**config.mk**
```make
export PLATFORM = asap7
export DESIGN_NAME = normalize_round
export DESIGN_NICKNAME = d
export VERILOG_FILES = /design/src/rtl/fp_pkg.sv /design/src/rtl/lzc24.sv /design/src/rtl/normalize_round.sv
export SDC_FILE = /design/constraint.sdc
export NUM_CORES = 1
export LEC_CHECK = 0
export BUFFER_PORTS_ARGS = -buffer_cell BUFx2_ASAP7_75t_R
export CAP_MARGIN = 10
export CORE_ASPECT_RATIO = 0.9
export CORE_UTILIZATION = 53
export CORNER = TC
export DETAILED_ROUTE_END_ITERATION = 8
export PLACE_DENSITY = 0.79
export SYNTH_ARGS = -nofsm -noshare
export SYNTH_HDL_FRONTEND = slang
export SYNTH_SLANG_ARGS = --single-unit
```
**constraint.sdc**
```tcl
# times in ps, capacitances in fF
create_clock -name clk -period 360 [get_ports clk]
set_input_delay 18 -clock clk [delete_from_list [all_inputs] [get_ports clk]]
set_output_delay 18 -clock clk [all_outputs]
set_load 2 [all_outputs]
```
**src/rtl/fp_pkg.sv**
```systemverilog
// Shared floating-point definitions for normalize_round: FSM states, default
// widths, the all-ones exponent and the packed single-precision result layout.
package fp_pkg;

  localparam int EXP_W_DEF = 8;
  localparam int MAN_W_DEF = 23;
  localparam int EXP_MAX   = 255;

  typedef enum logic [1:0] {
    ST_IDLE  = 2'd0,
    ST_NORM  = 2'd1,
    ST_ROUND = 2'd2,
    ST_OUT   = 2'd3
  } nr_state_e;

  typedef struct packed {
    logic                 sign;
    logic [EXP_W_DEF-1:0] exponent;
    logic [MAN_W_DEF-1:0] fraction;
  } fp32_t;

endpackage

```
**src/rtl/lzc24.sv**
```systemverilog
// Leading-zero count of a 24-bit vector (24 when the vector is all zero).
// Compiled only when FAST_NORM_EN is defined; the iterative build has no use for it.
`ifdef FAST_NORM_EN
module lzc24 (
  input  logic [23:0] data_i,
  output logic [4:0]  count_o
);

  // Scan upward so the highest set bit is the last one to write the count.
  always_comb begin
    count_o = 5'd24;
    for (int i = 0; i < 24; i++) begin
      if (data_i[i]) count_o = 5'(23 - i);
    end
  end

endmodule
`endif

```
**src/rtl/normalize_round.sv**
```systemverilog
// Post-add normalizer and round-to-nearest-even stage producing a packed float.
// Define FAST_NORM_EN to collapse the one-bit-per-cycle left shift into a single cycle.
//
// state    | meaning
// ---------+---------------------------------------------------------------
// ST_IDLE  | waiting for an operand (in_ready high once out of reset)
// ST_NORM  | zero detect, carry shift-right, or left-shift / underflow flush
// ST_ROUND | RNE increment, carry re-normalize, overflow to infinity
// ST_OUT   | result and flags held until out_ready
module normalize_round
  import fp_pkg::*;
#(
  parameter int EXP_W = EXP_W_DEF,
  parameter int MAN_W = MAN_W_DEF
) (
  input  logic                 clk,
  input  logic                 rst_n,
  input  logic                 in_valid,
  output logic                 in_ready,
  input  logic                 in_sign,
  input  logic [EXP_W-1:0]     in_exponent,
  input  logic [MAN_W+1:0]     in_mantissa,
  input  logic                 in_guard,
  input  logic                 in_round,
  input  logic                 in_sticky,
  output logic                 out_valid,
  input  logic                 out_ready,
  output logic [EXP_W+MAN_W:0] out_result,
  output logic                 out_overflow,
  output logic                 out_underflow,
  output logic                 out_inexact
);

  localparam int MW = MAN_W + 2;
  localparam int XW = EXP_W + 1;

  nr_state_e            state_q, state_d;
  logic                 init_q;
  logic                 sign_q, sign_d;
  logic [XW-1:0]        exp_q, exp_d;
  logic [MW-1:0]        mant_q, mant_d;
  logic                 g_q, g_d, r_q, r_d, s_q, s_d;
  logic [EXP_W+MAN_W:0] res_q, res_d;
  logic                 ovf_q, ovf_d, unf_q, unf_d, inx_q, inx_d;

  logic                 is_zero;
  logic                 inc;
  logic [MW-1:0]        rnd_sum;
  logic [XW-1:0]        rnd_exp;
  logic [MAN_W-1:0]     rnd_frac;

`ifdef FAST_NORM_EN
  logic [4:0]           lz24;
  logic [4:0]           need;
  logic                 vec_nz;
  logic [MAN_W+2:0]     vec, vec_sh;

  lzc24 u_lzc (
    .data_i  (mant_q[MAN_W:0]),
    .count_o (lz24)
  );

  // Shift distance over {mantissa, G, R}, since G and R migrate into the mantissa.
  always_comb begin
    vec    = {mant_q[MAN_W:0], g_q, r_q};
    vec_nz = |vec;
    if (|mant_q[MAN_W:0]) need = lz24;
    else if (g_q)         need = 5'd24;
    else                  need = 5'd25;
    vec_sh = vec << need;
  end
`endif

  always_ff @(posedge clk or negedge rst_n) begin
    if (!rst_n) begin
      state_q <= ST_IDLE;
      init_q  <= 1'b0;
      sign_q  <= 1'b0;
      exp_q   <= '0;
      mant_q  <= '0;
      g_q     <= 1'b0;
      r_q     <= 1'b0;
      s_q     <= 1'b0;
      res_q   <= '0;
      ovf_q   <= 1'b0;
      unf_q   <= 1'b0;
      inx_q   <= 1'b0;
    end else begin
      state_q <= state_d;
      init_q  <= 1'b1;
      sign_q  <= sign_d;
      exp_q   <= exp_d;
      mant_q  <= mant_d;
      g_q     <= g_d;
      r_q     <= r_d;
      s_q     <= s_d;
      res_q   <= res_d;
      ovf_q   <= ovf_d;
      unf_q   <= unf_d;
      inx_q   <= inx_d;
    end
  end

  always_comb begin
    state_d = state_q;
    sign_d  = sign_q;
    exp_d   = exp_q;
    mant_d  = mant_q;
    g_d     = g_q;
    r_d     = r_q;
    s_d     = s_q;
    res_d   = res_q;
    ovf_d   = ovf_q;
    unf_d   = unf_q;
    inx_d   = inx_q;

    is_zero  = (mant_q == '0) && !(g_q | r_q | s_q);
    inc      = g_q && (r_q || s_q || mant_q[0]);
    rnd_sum  = {1'b0, mant_q[MAN_W:0]} + MW'(inc);
    rnd_exp  = rnd_sum[MAN_W+1] ? exp_q + XW'(1) : exp_q;
    rnd_frac = rnd_sum[MAN_W+1] ? rnd_sum[MAN_W:1] : rnd_sum[MAN_W-1:0];

    case (state_q)
      ST_IDLE: begin
        if (in_valid && in_ready) begin
          sign_d  = in_sign;
          exp_d   = {1'b0, in_exponent};
          mant_d  = in_mantissa;
          g_d     = in_guard;
          r_d     = in_round;
          s_d     = in_sticky;
          state_d = ST_NORM;
        end
      end
      ST_NORM: begin
        if (is_zero) begin
          res_d   = {sign_q, {(EXP_W+MAN_W){1'b0}}};
          ovf_d   = 1'b0;
          unf_d   = 1'b0;
          inx_d   = 1'b0;
          state_d = ST_OUT;
        end else if (mant_q[MAN_W+1]) begin
          mant_d  = {1'b0, mant_q[MAN_W+1:1]};
          s_d     = s_q | r_q;
          r_d     = g_q;
          g_d     = mant_q[0];
          exp_d   = exp_q + XW'(1);
          state_d = ST_ROUND;
        end else if (mant_q[MAN_W]) begin
          state_d = ST_ROUND;
`ifdef FAST_NORM_EN
        end else if (vec_nz && (exp_q > XW'(need))) begin
          mant_d  = {1'b0, vec_sh[MAN_W+2:2]};
          g_d     = vec_sh[1];
          r_d     = vec_sh[0];
          exp_d   = exp_q - XW'(need);
          state_d = ST_ROUND;
        end else begin
`else
        end else if (exp_q <= XW'(1)) begin
`endif
          res_d   = {sign_q, {(EXP_W+MAN_W){1'b0}}};
          ovf_d   = 1'b0;
          unf_d   = 1'b1;
          inx_d   = |{mant_q, g_q, r_q, s_q};
          state_d = ST_OUT;
`ifndef FAST_NORM_EN
        end else begin
          mant_d  = {mant_q[MAN_W:0], g_q};
          g_d     = r_q;
          r_d     = 1'b0;
          exp_d   = exp_q - XW'(1);
`endif
        end
      end
      ST_ROUND: begin
        inx_d = g_q | r_q | s_q;
        unf_d = 1'b0;
        if (rnd_exp >= XW'(EXP_MAX)) begin
          res_d = {sign_q, EXP_W'(EXP_MAX), {MAN_W{1'b0}}};
          ovf_d = 1'b1;
        end else begin
          res_d = {sign_q, rnd_exp[EXP_W-1:0], rnd_frac};
          ovf_d = 1'b0;
        end
        state_d = ST_OUT;
      end
      ST_OUT: begin
        if (out_ready) state_d = ST_IDLE;
      end
      default: state_d = ST_IDLE;
    endcase
  end

  always_comb begin
    in_ready  = init_q && (state_q == ST_IDLE);
    out_valid = (state_q == ST_OUT);
  end

  assign out_result    = res_q;
  assign out_overflow  = ovf_q;
  assign out_underflow = unf_q;
  assign out_inexact   = inx_q;

endmodule

```
Yosys cells after proc, flatten, opt, wreduce, memory -nomap -nowiden:

Index checks and enable logic that the tools add are counted.

* $add $sub $neg: 3
* magnitude comparators: 2
* eq/ne operators: 13
* muxes and demuxes: 59
* bitwise logic cells: 3
* reduce and logical (&&, ||, !) cells: 18

Operators with widths (number)
* $mux 32: 4
* $mux 24: 3
* $pmux 32 s2: 1
* $mux 9: 6
* $mux 25: 2
* $pmux 25 s2: 1
* $mux 31: 1
* $reduce_or 28->1: 1
* $mux 1: 26
* $add 24x1->25: 1
* $logic_not 25->1: 1
* $mux 23: 1
* $pmux 9 s2: 1
* $ne 3x3->1 const B: 5
* $mux 2: 6
* $pmux 1 s2: 6
* $add 9x1->9 const B: 1
* $ge 9x8->1 const B: 1
* $le 9x1->1 const B: 1
* $sub 9x1->9 const B: 1
* $pmux 2 s4: 1
* $reduce_and 4->1: 2
* $ne 2x2->1 const B: 3
* $reduce_and 3->1: 2
* 12 further kinds: 20

* register bits: 76
* output and inout port bits: 37
* logic and storage cells: 111

Depth between registers and ports, before layout:

Gate-level depths: netlist (run 1).

* word-level depth: 8
* gate-level depth with buffers: 9

Worst setup path after synthesis (run 1):

No wires, ideal clock.

* kind: flip-flop to flip-flop
* start point: reg mant_q[2]
* end point: reg ovf_q (netlist: out_overflow)
* library setup time: 28.2 ps
* arrival time: 360.8 ps
* data required time: 331.8 ps
* setup slack: -29.0 ps
* cell stages (with the launch flop): 9
* path buffers: 2
* clock period less this slack: 389.0 ps
* cell sequence: DFFASRHQNx1 OR5x1 OR5x1 BUFx6f OA31x2 OR5x1 OA31x2 BUFx6f OAI22x1

* longest elaborated chain between the ends: 5
* elaborated cells on any way between the ends: 12

RTL lines
* start, declared: line normalize_round.sv:41 `logic [MW-1:0] mant_q, mant_d;`
* start signal, assigned: line normalize_round.sv:93 `mant_q <= mant_d;`
* $add 24x1->25: line normalize_round.sv:119 `rnd_sum = {1'b0, mant_q[MAN_W:0]} + MW'(inc);`
* $mux 9: line normalize_round.sv:120 `rnd_exp = rnd_sum[MAN_W+1] ? exp_q + XW'(1) : exp_q;`
* $ge 9x8->1: line normalize_round.sv:179 `if (rnd_exp >= XW'(EXP_MAX)) begin`
* $mux 1: line normalize_round.sv:179
* $pmux 1 s2: line normalize_round.sv:123 `case (state_q)`
* end signal, assigned: line normalize_round.sv:98 `ovf_q <= ovf_d;`
* end, declared: line normalize_round.sv:44 `logic ovf_q, ovf_d, unf_q, unf_d, inx_q, inx_d;`

Parallel ways exist; a longest one is shown, timed or not.
A chain may end at the register's enable or synchronous reset.

Final worst setup path (run 1):

* start point: reg mant_q[3]
* end point: reg res_q[16] (netlist: out_result[16])

* longest elaborated chain between the ends: 5
* elaborated cells on any way between the ends: 13

RTL lines
* $add 24x1->25: line normalize_round.sv:119
* $mux 9: line normalize_round.sv:120
* $ge 9x8->1: line normalize_round.sv:179
* $mux 31: line normalize_round.sv:179
* $pmux 32 s2: line normalize_round.sv:123
* end signal, assigned: line normalize_round.sv:97 `res_q <= res_d;`
* end, declared: line normalize_round.sv:43 `logic [EXP_W+MAN_W:0] res_q, res_d;`

Parallel ways exist; a longest one is shown, timed or not.

==> results of run 1 <==
-- synthesized netlist by cell type, drive strengths merged (4+ instances only) --
cell / number
AND2: 7
AND3: 13
AND4: 8
AO21: 20
AO32: 24
AOI21: 33
BUF: 51
DFFASRHQN: 76
INV: 64
NAND2: 24
NOR2: 7
OA21: 30
OA211: 33
OA22: 12
OAI21: 10
OAI22: 4
OR2: 15
OR3: 40
OR4: 6
OR5: 4
XNOR2: 10
XOR2: 19
-- timing repair --
item | in CTS | in global routing
cloned | 3 | 0
setup endpoints to repair | 24 | 31
setup buffers | 2 | 2
endpoints found under the hold margin | 58 | 0
pin swaps | 5 | 12
hold buffers | 39 | 0
resized for setup | 0 | 1
-- where the power goes --
group	internal, uW	switching [uW]
sequential	439	65.9
combinational	516	559
clock	76.7	82.2
total	1030	707
-- critical path: stages (launching register included) --
cell,delay (ps)
DFFASRHQNx1,64
OR5x1,54
OR5x2,71
OA31x2,31
OR5x1,57
OA31x2,40
AO32x1,34
-- logic make-up after synthesis --
| kind of cell | after synthesis |
|---|---|
| compound gates | 176 |
| xor+xnor | 29 |
| buf+inv | 115 |
| flops | 76 |
| other cells | 1 |
| simple gates | 131 |
-- per-stage QoR --
step,total power [uW],worst slack [ps],setup TNS (ps)
final,1740,-0.431,-0.531
after global routing,1800,-6.40,-75.1
after CTS,1730,0.382,0
after detailed placement,1550,-3.84,-28.9
after global placement,1530,3.40,0
after floorplan,1320,-27.7,-488
-- layer usage --
metal	vias up	track usage
M4	60	0.0272
M1	2227	-
M2	3190	0.270
M3	491	0.198
M6	2	0
M7	-	0
M5	5	0.0314
-- final timing paths --
path                                           from                    endpoint  cells after the start
setup / recovery              mant_q[3]$_DFFE_PN0P_  out_result[16]$_DFFE_PN0P_                      6
hold / removal                       in_exponent[0]        exp_q[0]$_DFFE_PN0P_                      3
setup reg to reg              mant_q[3]$_DFFE_PN0P_  out_result[16]$_DFFE_PN0P_                      6
hold reg to reg            out_overflow$_DFFE_PN0P_    out_overflow$_DFFE_PN0P_                      1
max in group asynchronous                     rst_n      state_q[0]$_DFFE_PN0P_                      5
min in group asynchronous                     rst_n      state_q[1]$_DFFE_PN0P_                      5
-- registers in the layout (all words and copies together), names as in the netlist, 2 cells and up --
name,count
mant_q,25
state_q,2
out_result,32
exp_q,9
-- final cells by class --
type / instances / area share
clock inverters: 1 / 0.000958
well taps: 80 / 0.0255
tie cells: 77 / 0.0369
multi-input cells: 339 / 0.417
inverters: 64 / 0.0306
flip-flops and latches: 76 / 0.315
clock buffers: 13 / 0.0166
repair buffers: 180 / 0.157
==> results_dict.tcl, run 1 <==
set metrics [dict create \
    outcome "complete, but fails checks" \
    violations "negative setup slack" \
    synth_area_per_cell_um2 0.138 \
    wl_m3_um 769 \
    synthToLayoutAreaGrowth_pct 25.0 \
    drt_iter0_drc 139 \
    cts_tree "done" \
    synth-compound-area-share 0.282 \
    cp.required_ps 418 \
    fillers 693 \
    worst_slack_ps -0.431 \
    ir_drop_v 0.00551 \
    min_period_ps 360 \
    yosysWarningCount 1 \
    multi_input_comb_area_um2 38.1 \
    clk_pin_slew_ps 23 \
    arrival_ps 418 \
    ff2ff_setup_slack_ps -0.4 \
    synth_seq_area_share 0.394 \
    period_share 1.00 \
    dieArea_um2 189 \
    ys_ff_latch 76 \
    numPortBuffers 77 \
    yosys.area_share.xor_xnor 0.0638 \
    rows 40 \
    finalClockSkew_ps 4.44 \
    synthArstFlopShare 1.00 \
    totalWireLength_um 1640 \
    wl_m2_um 583 \
    rsz0062_at_grt "yes" \
    via_count 5975 \
    place_inst 770 \
    synthSimpleGateAreaFrac 0.166 \
    htreeDepth 3 \
    yosysUniqueCellTypes 34 \
    clk_path_buf_depth 2 \
    synth_comb_area_leader "compound AO/OA/AOI/OAI gates" \
    vias_per_cell 7.20 \
    drv_cap 0 \
    final_common_cell "BUFx2" \
    m4WireLength_um 232 \
    fmax_ghz 2.77 \
    final_cell_mix "117 x BUFx2, 77 x TIEHIx1, 76 x DFFASRHQNx1" \
    wl_per_cell_um 1.97 \
    postLayoutCoreUtil 0.687 \
    final_cell_area_um2 91.3 \
    numCtsBuffers 9 \
    root_buffer "BUFx4" \
    worst-setup-path-type "flip-flop to flip-flop" \
    finalSetupViolCount 2 \
    overflow 0 \
    clock-sinks 76 \
    crit_fanout 6 \
    netlist_instances 528 \
    drive_gt1_frac 0.439 \
    drc 0 \
    num-nets-final 788 \
    core-area_um2 133 \
    num_antenna_cells 0 \
    final_cells 830 \
    tightest_slew_ps 128 \
    grt_pass1_vias 5403 \
    start_util 0.550 \
    grt_max_degree 44 \
    dr.pass1.iters 4 \
    synthFlopType "DFFASRHQNx1" \
    slew_violations 0 \
    synth_top_area_share 0.394 \
    die_h_um 13.1 \
    startpoint_type "flip-flop" \
    hp-class "input pin to flip-flop" \
    synth_area_um2 73.1 \
    regArea_um2 28.8 \
    hpwl_um 1220 \
    dpl_cell_area_um2 85.9 \
    num_io_pins 78 \
    yosys-top-cells-area "DFFASRHQNx1 39%, AOI21x1 5.3%, OA211x2 5.3%" \
    fin_hold_ws_ps 4.97 \
    grt_use_total 0.107 \
    hold_viol_final 0 \
    synth_largest_area_cell "DFFASRHQNx1" \
    grt_pass1_wl_um 2640 \
    powerDensity_nw_per_um2 19000 \
    crit_path_end_kind "flip-flop" \
    ant_nets 0 \
    relSlewSlack 0.601 \
    synth_fa_ha_area_frac 0 \
    p_leak_uw 0.0673 \
    die_w_um 14.4 \
    gp_congestion 0.606 \
    worstSkewPairLatency_ps 64 \
]
Power figures use the tool's default switching activity.
==> inputs of run 2 (changes only) <==
--- a/config.mk
+++ b/config.mk
@@ -7,7 +7,7 @@
 export LEC_CHECK = 0
 export BUFFER_PORTS_ARGS = -buffer_cell BUFx2_ASAP7_75t_R
 export CAP_MARGIN = 10
-export CORE_ASPECT_RATIO = 0.9
+export CORE_ASPECT_RATIO = 0.6
 export CORE_UTILIZATION = 53
 export CORNER = TC
 export DETAILED_ROUTE_END_ITERATION = 8
==> results_dict.tcl, run 2 (same netlist as run 1, synthesis figures left out) <==
set metrics [dict create \
    cts_tree "done" \
    startpoint_type "flip-flop" \
    grt_busiest_layer "M2" \
    drc 0 \
    drive_gt1_frac 0.437 \
    core-area_um2 135 \
    htreeDepth 3 \
    finalSetupViolCount 15 \
    grt_pass1_wl_um 2870 \
    regArea_um2 28.8 \
    grt_use_total 0.118 \
    ant_nets 0 \
    slew_violations 0 \
    dieArea_um2 190 \
    num_io_pins 78 \
    dr.pass1.iters 4 \
    grt_pass1_vias 5538 \
    period_share 1.01 \
    crit_path_top_delay_cell "OR5x2" \
    use_m3 0.218 \
    grt_use_m4 0.0458 \
    drv_cap 0 \
    die_h_um 11.1 \
    wl_per_cell_um 2.24 \
    cp_top_family "simple AND/OR/NAND/NOR gates" \
    fin_hold_ws_ps -0.975 \
    gp_congestion 0.642 \
    crit_fanout 7 \
    root_buffer "BUFx4" \
    rows 33 \
    setup_tns_ps -18.2 \
    rr_endpoint "out_result[15]$_DFFE_PN0P_" \
    combPwrFrac 0.615 \
    start_util 0.543 \
    drt_iter0_drc 134 \
    fillers 687 \
    finalClockSkew_ps 4.25 \
    slowest_delay_ps 70 \
    grtUsagem2 0.297 \
    final_cell_area_um2 90.6 \
    vias_per_cell 7.59 \
    cp.required_ps 420 \
    pre_cts_slack_ps -14.6 \
    clk_pin_slew_ps 25 \
    worst_slack_ps -2.85 \
    p_leak_uw 0.0671 \
    totalWireLength_um 1820 \
    rsz0062_at_grt "yes" \
    ff2ff_path_depth 6 \
    postLayoutCoreUtil 0.673 \
    ir_drop_v 0.00616 \
    crit_path_end_kind "flip-flop" \
    min_period_ps 363 \
    hpwl_um 1300 \
    worst-path-buf-inv 0 \
    outcome "complete, but fails checks" \
    via_count 6145 \
    num-nets-final 780 \
    multi_input_comb_area_um2 38.1 \
    worst-setup-path-type "flip-flop to flip-flop" \
    ff2ff_setup_slack_ps -3 \
    relSlewSlack 0.570 \
    synthToLayoutAreaGrowth_pct 24.0 \
    clk_path_buf_depth 2 \
    numCtsBuffers 9 \
    violations "negative hold slack, negative setup slack" \
    tightest_slew_ps 138 \
    arrival_ps 423 \
    grt_max_degree 50 \
    die_w_um 17.2 \
    clock-sinks 76 \
    hp-class "input pin to async pin" \
    clkPwrFrac 0.099 \
    sw_frac_of_total 0.413 \
    rr_startpoint "mant_q[1]$_DFFE_PN0P_" \
    powerDensity_nw_per_um2 19400 \
    final_common_cell "BUFx2" \
    seq_power_share 0.287 \
    hold_viol_final 6 \
    num_antenna_cells 0 \
    numPortBuffers 77 \
    p_int_uw 1030 \
    worstSkewPairLatency_ps 64 \
    final_cell_mix "114 x BUFx2, 77 x TIEHIx1, 76 x DFFASRHQNx1" \
    p_switching_uw 727 \
    dpl_cell_area_um2 85.2 \
    fmax_ghz 2.76 \
    overflow 0 \
    largest_reg_flops 32 \
    crit_chain "OR5x1 -> OR5x2 -> OA31x2 -> OR5x2 -> OA31x2 -> AO32x1" \
]
## run 2: changes by cell type in the layout (fill, tap and decap cells not counted)
| cell | previous run | this run |
|---|---|---|
| OR4x1 | 6 | 5 |
| INVx5 | 0 | 1 |
| BUFx10 | 0 | 2 |
| BUFx6f | 5 | 6 |
| INVx3 | 0 | 1 |
| INVx4 | 1 | 0 |
| BUFx2 | 117 | 114 |
| OR4x2 | 0 | 1 |
| BUFx8 | 3 | 1 |
| OR5x2 | 1 | 2 |
| BUFx3 | 59 | 54 |
| OR5x1 | 3 | 2 |
## run 2: power by group through the flow
stage	combinational [uW]	sequential, uW	clock, uW
finish	1080	505	174
global route	1130	511	182
CTS	1070	504	174
detailed placement	1050	512	0
global placement	1030	509	0
floorplan	799	522	0
## run 2: metal layers
metal | routed length, um | part of all wire | vias up
M1 | - | - | 2213
M2 | 641 | 0.35 | 3276
M3 | 827 | 0.46 | 603
M4 | 308 | 0.17 | 51
M5 | 39 | 0.021 | 2
M6 | 0 | 0 | 0
M7 | 0 | 0 | -
## run 2: final cells by class
cell class,instances,share of cell area
Multi-Input combinational cell,339,0.421
Timing Repair Buffer,172,0.152
Tap cell,66,0.0212
Tie cell,77,0.0372
Inverter,64,0.0309
Clock inverter,2,0.00193
Sequential cell,76,0.318
Clock buffer,14,0.0182
## run 2: repair_timing
item / CTS / global route
hold endpoints to repair: 51 / 0
cloned: 3 / 0
gates resized for setup: 2 / 1
pin swaps: 6 / 5
hold buffers: 35 / 0
setup buffers: 1 / 3
endpoints found under the setup margin: 31 / 31
## run 2: worst max path at each step
stage / from / to / slack [ps] / cells past startpoint
after floorplan: mant_q[2]$_DFFE_PN0P_ / out_overflow$_DFFE_PN0P_ / -28 / 8
after global placement: mant_q[3]$_DFFE_PN0P_ / out_result[11]$_DFFE_PN0P_ / -9 / 6
after detailed placement: mant_q[3]$_DFFE_PN0P_ / out_result[19]$_DFFE_PN0P_ / -15 / 6
after CTS: g_q$_DFFE_PN0P_ / out_result[15]$_DFFE_PN0P_ / -3 / 6
after global routing: mant_q[1]$_DFFE_PN0P_ / out_result[15]$_DFFE_PN0P_ / -7 / 6
final: mant_q[1]$_DFFE_PN0P_ / out_result[15]$_DFFE_PN0P_ / -3 / 6
## run 2: worst register-to-register path, stage delays in order (launching register included)
cell         delay (ps)
DFFASRHQNx1          64
OR5x1                53
OR5x2                70
OA31x2               31
OR5x2                62
OA31x2               44
AO32x1               36
## run 2: per-stage QoR
| step | total power, uW | std cells |
|---|---|---|
| 3_3_place_gp | 1540 | 752 |
| 4_1_cts | 1750 | 807 |
| 6_report | 1760 | 810 |
| 2_1_floorplan | 1320 | 604 |
| 5_1_grt | 1820 | 810 |
| 3_5_place_dp | 1560 | 752 |
==> inputs of run 3 (changes only) <==
--- a/config.mk
+++ b/config.mk
@@ -11,7 +11,9 @@
 export CORE_UTILIZATION = 53
 export CORNER = TC
 export DETAILED_ROUTE_END_ITERATION = 8
-export PLACE_DENSITY = 0.79
+export PLACE_DENSITY = 0.76
 export SYNTH_ARGS = -nofsm -noshare
 export SYNTH_HDL_FRONTEND = slang
+export SYNTH_HIERARCHICAL = 1
+export SYNTH_MINIMUM_KEEP_SIZE = 0
 export SYNTH_SLANG_ARGS = --single-unit
==> constraint.sdc (replaced) <==
# times in ps, capacitances in fF
create_clock -name clk -period 430 [get_ports clk]
set_input_delay 21.5 -clock clk [delete_from_list [all_inputs] [get_ports clk]]
set_output_delay 21.5 -clock clk [all_outputs]
set_load 2 [all_outputs]
==> results_dict.tcl, run 3 <==
set metrics [dict create \
    synthArstFlopShare 1.00 \
    vias_per_cell 7.71 \
    drc 0 \
    synthFlopType "DFFASRHQNx1" \
    slew_violations 0 \
    synth_largest_area_cell "DFFASRHQNx1" \
    ant_nets 0 \
    cts_resized 0 \
    slowest_delay_ps 80 \
    crit_top_cell "OR5x1" \
    grt_pass1_vias 5461 \
    gp_congestion 0.597 \
    synth_top_area_share 0.394 \
    final_common_cell "BUFx2" \
    outcome "complete, but fails checks" \
    rsz0062_at_grt "no" \
    startpoint_type "flip-flop" \
    numCtsBuffers 9 \
    fillers 719 \
    yosysMostFrequentCell "DFFASRHQNx1" \
    via_count 6017 \
    clk_pin_slew_ps 27 \
    htreeDepth 3 \
    die_h_um 11.1 \
    p_int_uw 829 \
    numPortBuffers 77 \
    rows 33 \
    yosysWarningCount 32 \
    sw_frac_of_total 0.422 \
    synth_area_um2 73.1 \
    hold_viol_final 1 \
    largest_reg_flops 32 \
    start_util 0.543 \
    clkPwrFrac 0.097 \
    num_antenna_cells 0 \
    total_power_uw 1430 \
    seq_power_share 0.302 \
    dr.pass1.iters 4 \
    cts_setup_buffers 0 \
    fin_hold_ws_ps -0.183 \
    finalClockSkew_ps 4.34 \
    grt_max_degree 77 \
    wl_m2_um 636 \
    ys_ff_latch 76 \
    hpwl_um 1260 \
    crit_path_end_kind "flip-flop" \
    synthTopCellsByCount "76 x DFFASRHQNx1, 64 x INVx1, 46 x BUFx2" \
    arrival_ps 452 \
    totalWireLength_um 1750 \
    finalSetupViolCount 0 \
    worst-path-buf-inv 0 \
    period_share 0.941 \
    setup_tns_ps 0 \
    combPwrFrac 0.600 \
    hp-class "input pin to async pin" \
    root_buffer "BUFx4" \
    p_switching_uw 605 \
    wl_m3_um 797 \
    p_leak_uw 0.0621 \
    clk_path_buf_depth 2 \
    netlist_instances 528 \
    relSlewSlack 0.164 \
    yosysUniqueCellTypes 34 \
    violations "negative hold slack" \
    highest_layer "M5" \
    place_inst 732 \
    pre_cts_slack_ps 29.4 \
    drv_cap 0 \
    ff2ff_path_depth 6 \
    min_period_ps 405 \
    wl_per_cell_um 2.24 \
    grt_use_total 0.111 \
    cts_hold_buf 29 \
    cp_top_family "simple AND/OR/NAND/NOR gates" \
    worst_slack_ps 25.2 \
    synthToLayoutAreaGrowth_pct 19.7 \
    crit_fanout 24 \
    yosys-top-cells-area "DFFASRHQNx1 39%, AOI21x1 5.3%, OA211x2 5.3%" \
    final_cells 780 \
    drive_gt1_frac 0.409 \
    synth_area_per_cell_um2 0.138 \
    cts_tree "done" \
    synth_seq_area_share 0.394 \
    worstSkewPairLatency_ps 65 \
    num-nets-final 750 \
    tightest_slew_ps 268 \
    ir_drop_v 0.00482 \
    drt_iter0_drc 241 \
    cp.required_ps 477 \
    powerDensity_nw_per_um2 16400 \
    core-area_um2 135 \
    crit_cells 6 \
    m4WireLength_um 267 \
    dieArea_um2 190 \
    grt_pass1_wl_um 2730 \
    final_cell_mix "108 x BUFx2, 77 x TIEHIx1, 76 x DFFASRHQNx1" \
    crit_path_top_delay_cell "OR5x1" \
    die_w_um 17.2 \
    worst-setup-path-type "flip-flop to flip-flop" \
    fmax_ghz 2.47 \
    crit_chain "OR5x1 -> OR5x1 -> OR3x1 -> XNOR2x1 -> OA31x2 -> AO32x1" \
    num_io_pins 78 \
    clock-sinks 76 \
    overflow 0 \
]
==> run 3: cell count changes in the layout (fill, tap and decap cells not counted), sizes merged <==
cell / previous run / this run
OA31: 5 / 2
BUF: 186 / 155
INV: 66 / 70
==> run 3: power groups by stage <==
stage / clock, uW / sequential [uW] / combinational, uW
floorplan: 0 / 437 / 669
global placement: 0 / 437 / 832
detailed placement: 0 / 440 / 844
CTS: 140 / 433 / 853
global route: 147 / 439 / 896
finish: 140 / 434 / 861
==> run 3: logic make-up after synthesis <==
logic type             share of synthesized area
AO/OA/AOI/OAI                              0.282
AND/OR/NAND/NOR                            0.166
buffers and inverters                     0.0934
flip-flops                                 0.394
XOR/XNOR                                  0.0638
other                                   0.000598
==> run 3: area by class of cell <==
| cell class | count | area (um2) | area share |
|---|---|---|---|
| inverters | 64 | 2.80 | 0.0320 |
| repair buffers | 145 | 11.5 | 0.131 |
| clock inverters | 6 | 0.569 | 0.00650 |
| clock buffers | 10 | 1.12 | 0.0128 |
| multi-input cells | 336 | 37.4 | 0.428 |
| well taps | 66 | 1.92 | 0.0220 |
| tie cells | 77 | 3.37 | 0.0385 |
| flip-flops and latches | 76 | 28.8 | 0.329 |
==> run 3: worst paths after layout <==
kind,start,to,slack (ps)
setup / recovery,mant_q[3]$_DFFE_PN0P_,out_result[20]$_DFFE_PN0P_,25
hold / removal,rst_n,exp_q[5]$_DFFE_PN0P_,-0.2
setup reg to reg,mant_q[3]$_DFFE_PN0P_,out_result[20]$_DFFE_PN0P_,25
hold reg to reg,out_underflow$_DFFE_PN0P_,out_underflow$_DFFE_PN0P_,60
max in group asynchronous,rst_n,out_result[24]$_DFFE_PN0P_,358
min in group clk,in_exponent[5],exp_q[5]$_DFFE_PN0P_,5
==> run 3: metal layers <==
metal  vias to the layer above  GRT usage
M3                         537      0.207
M7                           -          0
M4                          54     0.0397
M1                        2144          -
M6                           0          0
M2                        3282      0.275
M5                           0     0.0238
==> run 3: worst register-to-register path: stages, from the launching register on <==
cell and delay [ps]:
DFFASRHQNx1 65, OR5x1 68, OR5x1 80, OR3x1 52, XNOR2x1 20, OA31x2 61, AO32x1 41
==> run 3: per-stage QoR <==
step | cell area, um2 | hold slack, ps | utilization
6_report | 87.5 | -0.183 | 0.649
4_1_cts | 87.2 | 0.386 | 0.647
3_5_place_dp | 83.4 | 39.8 | 0.619
2_1_floorplan | 76.4 | 0.337 | -
5_1_grt | 87.5 | -4.73 | 0.649
3_3_place_gp | 83.4 | 38.2 | 0.619
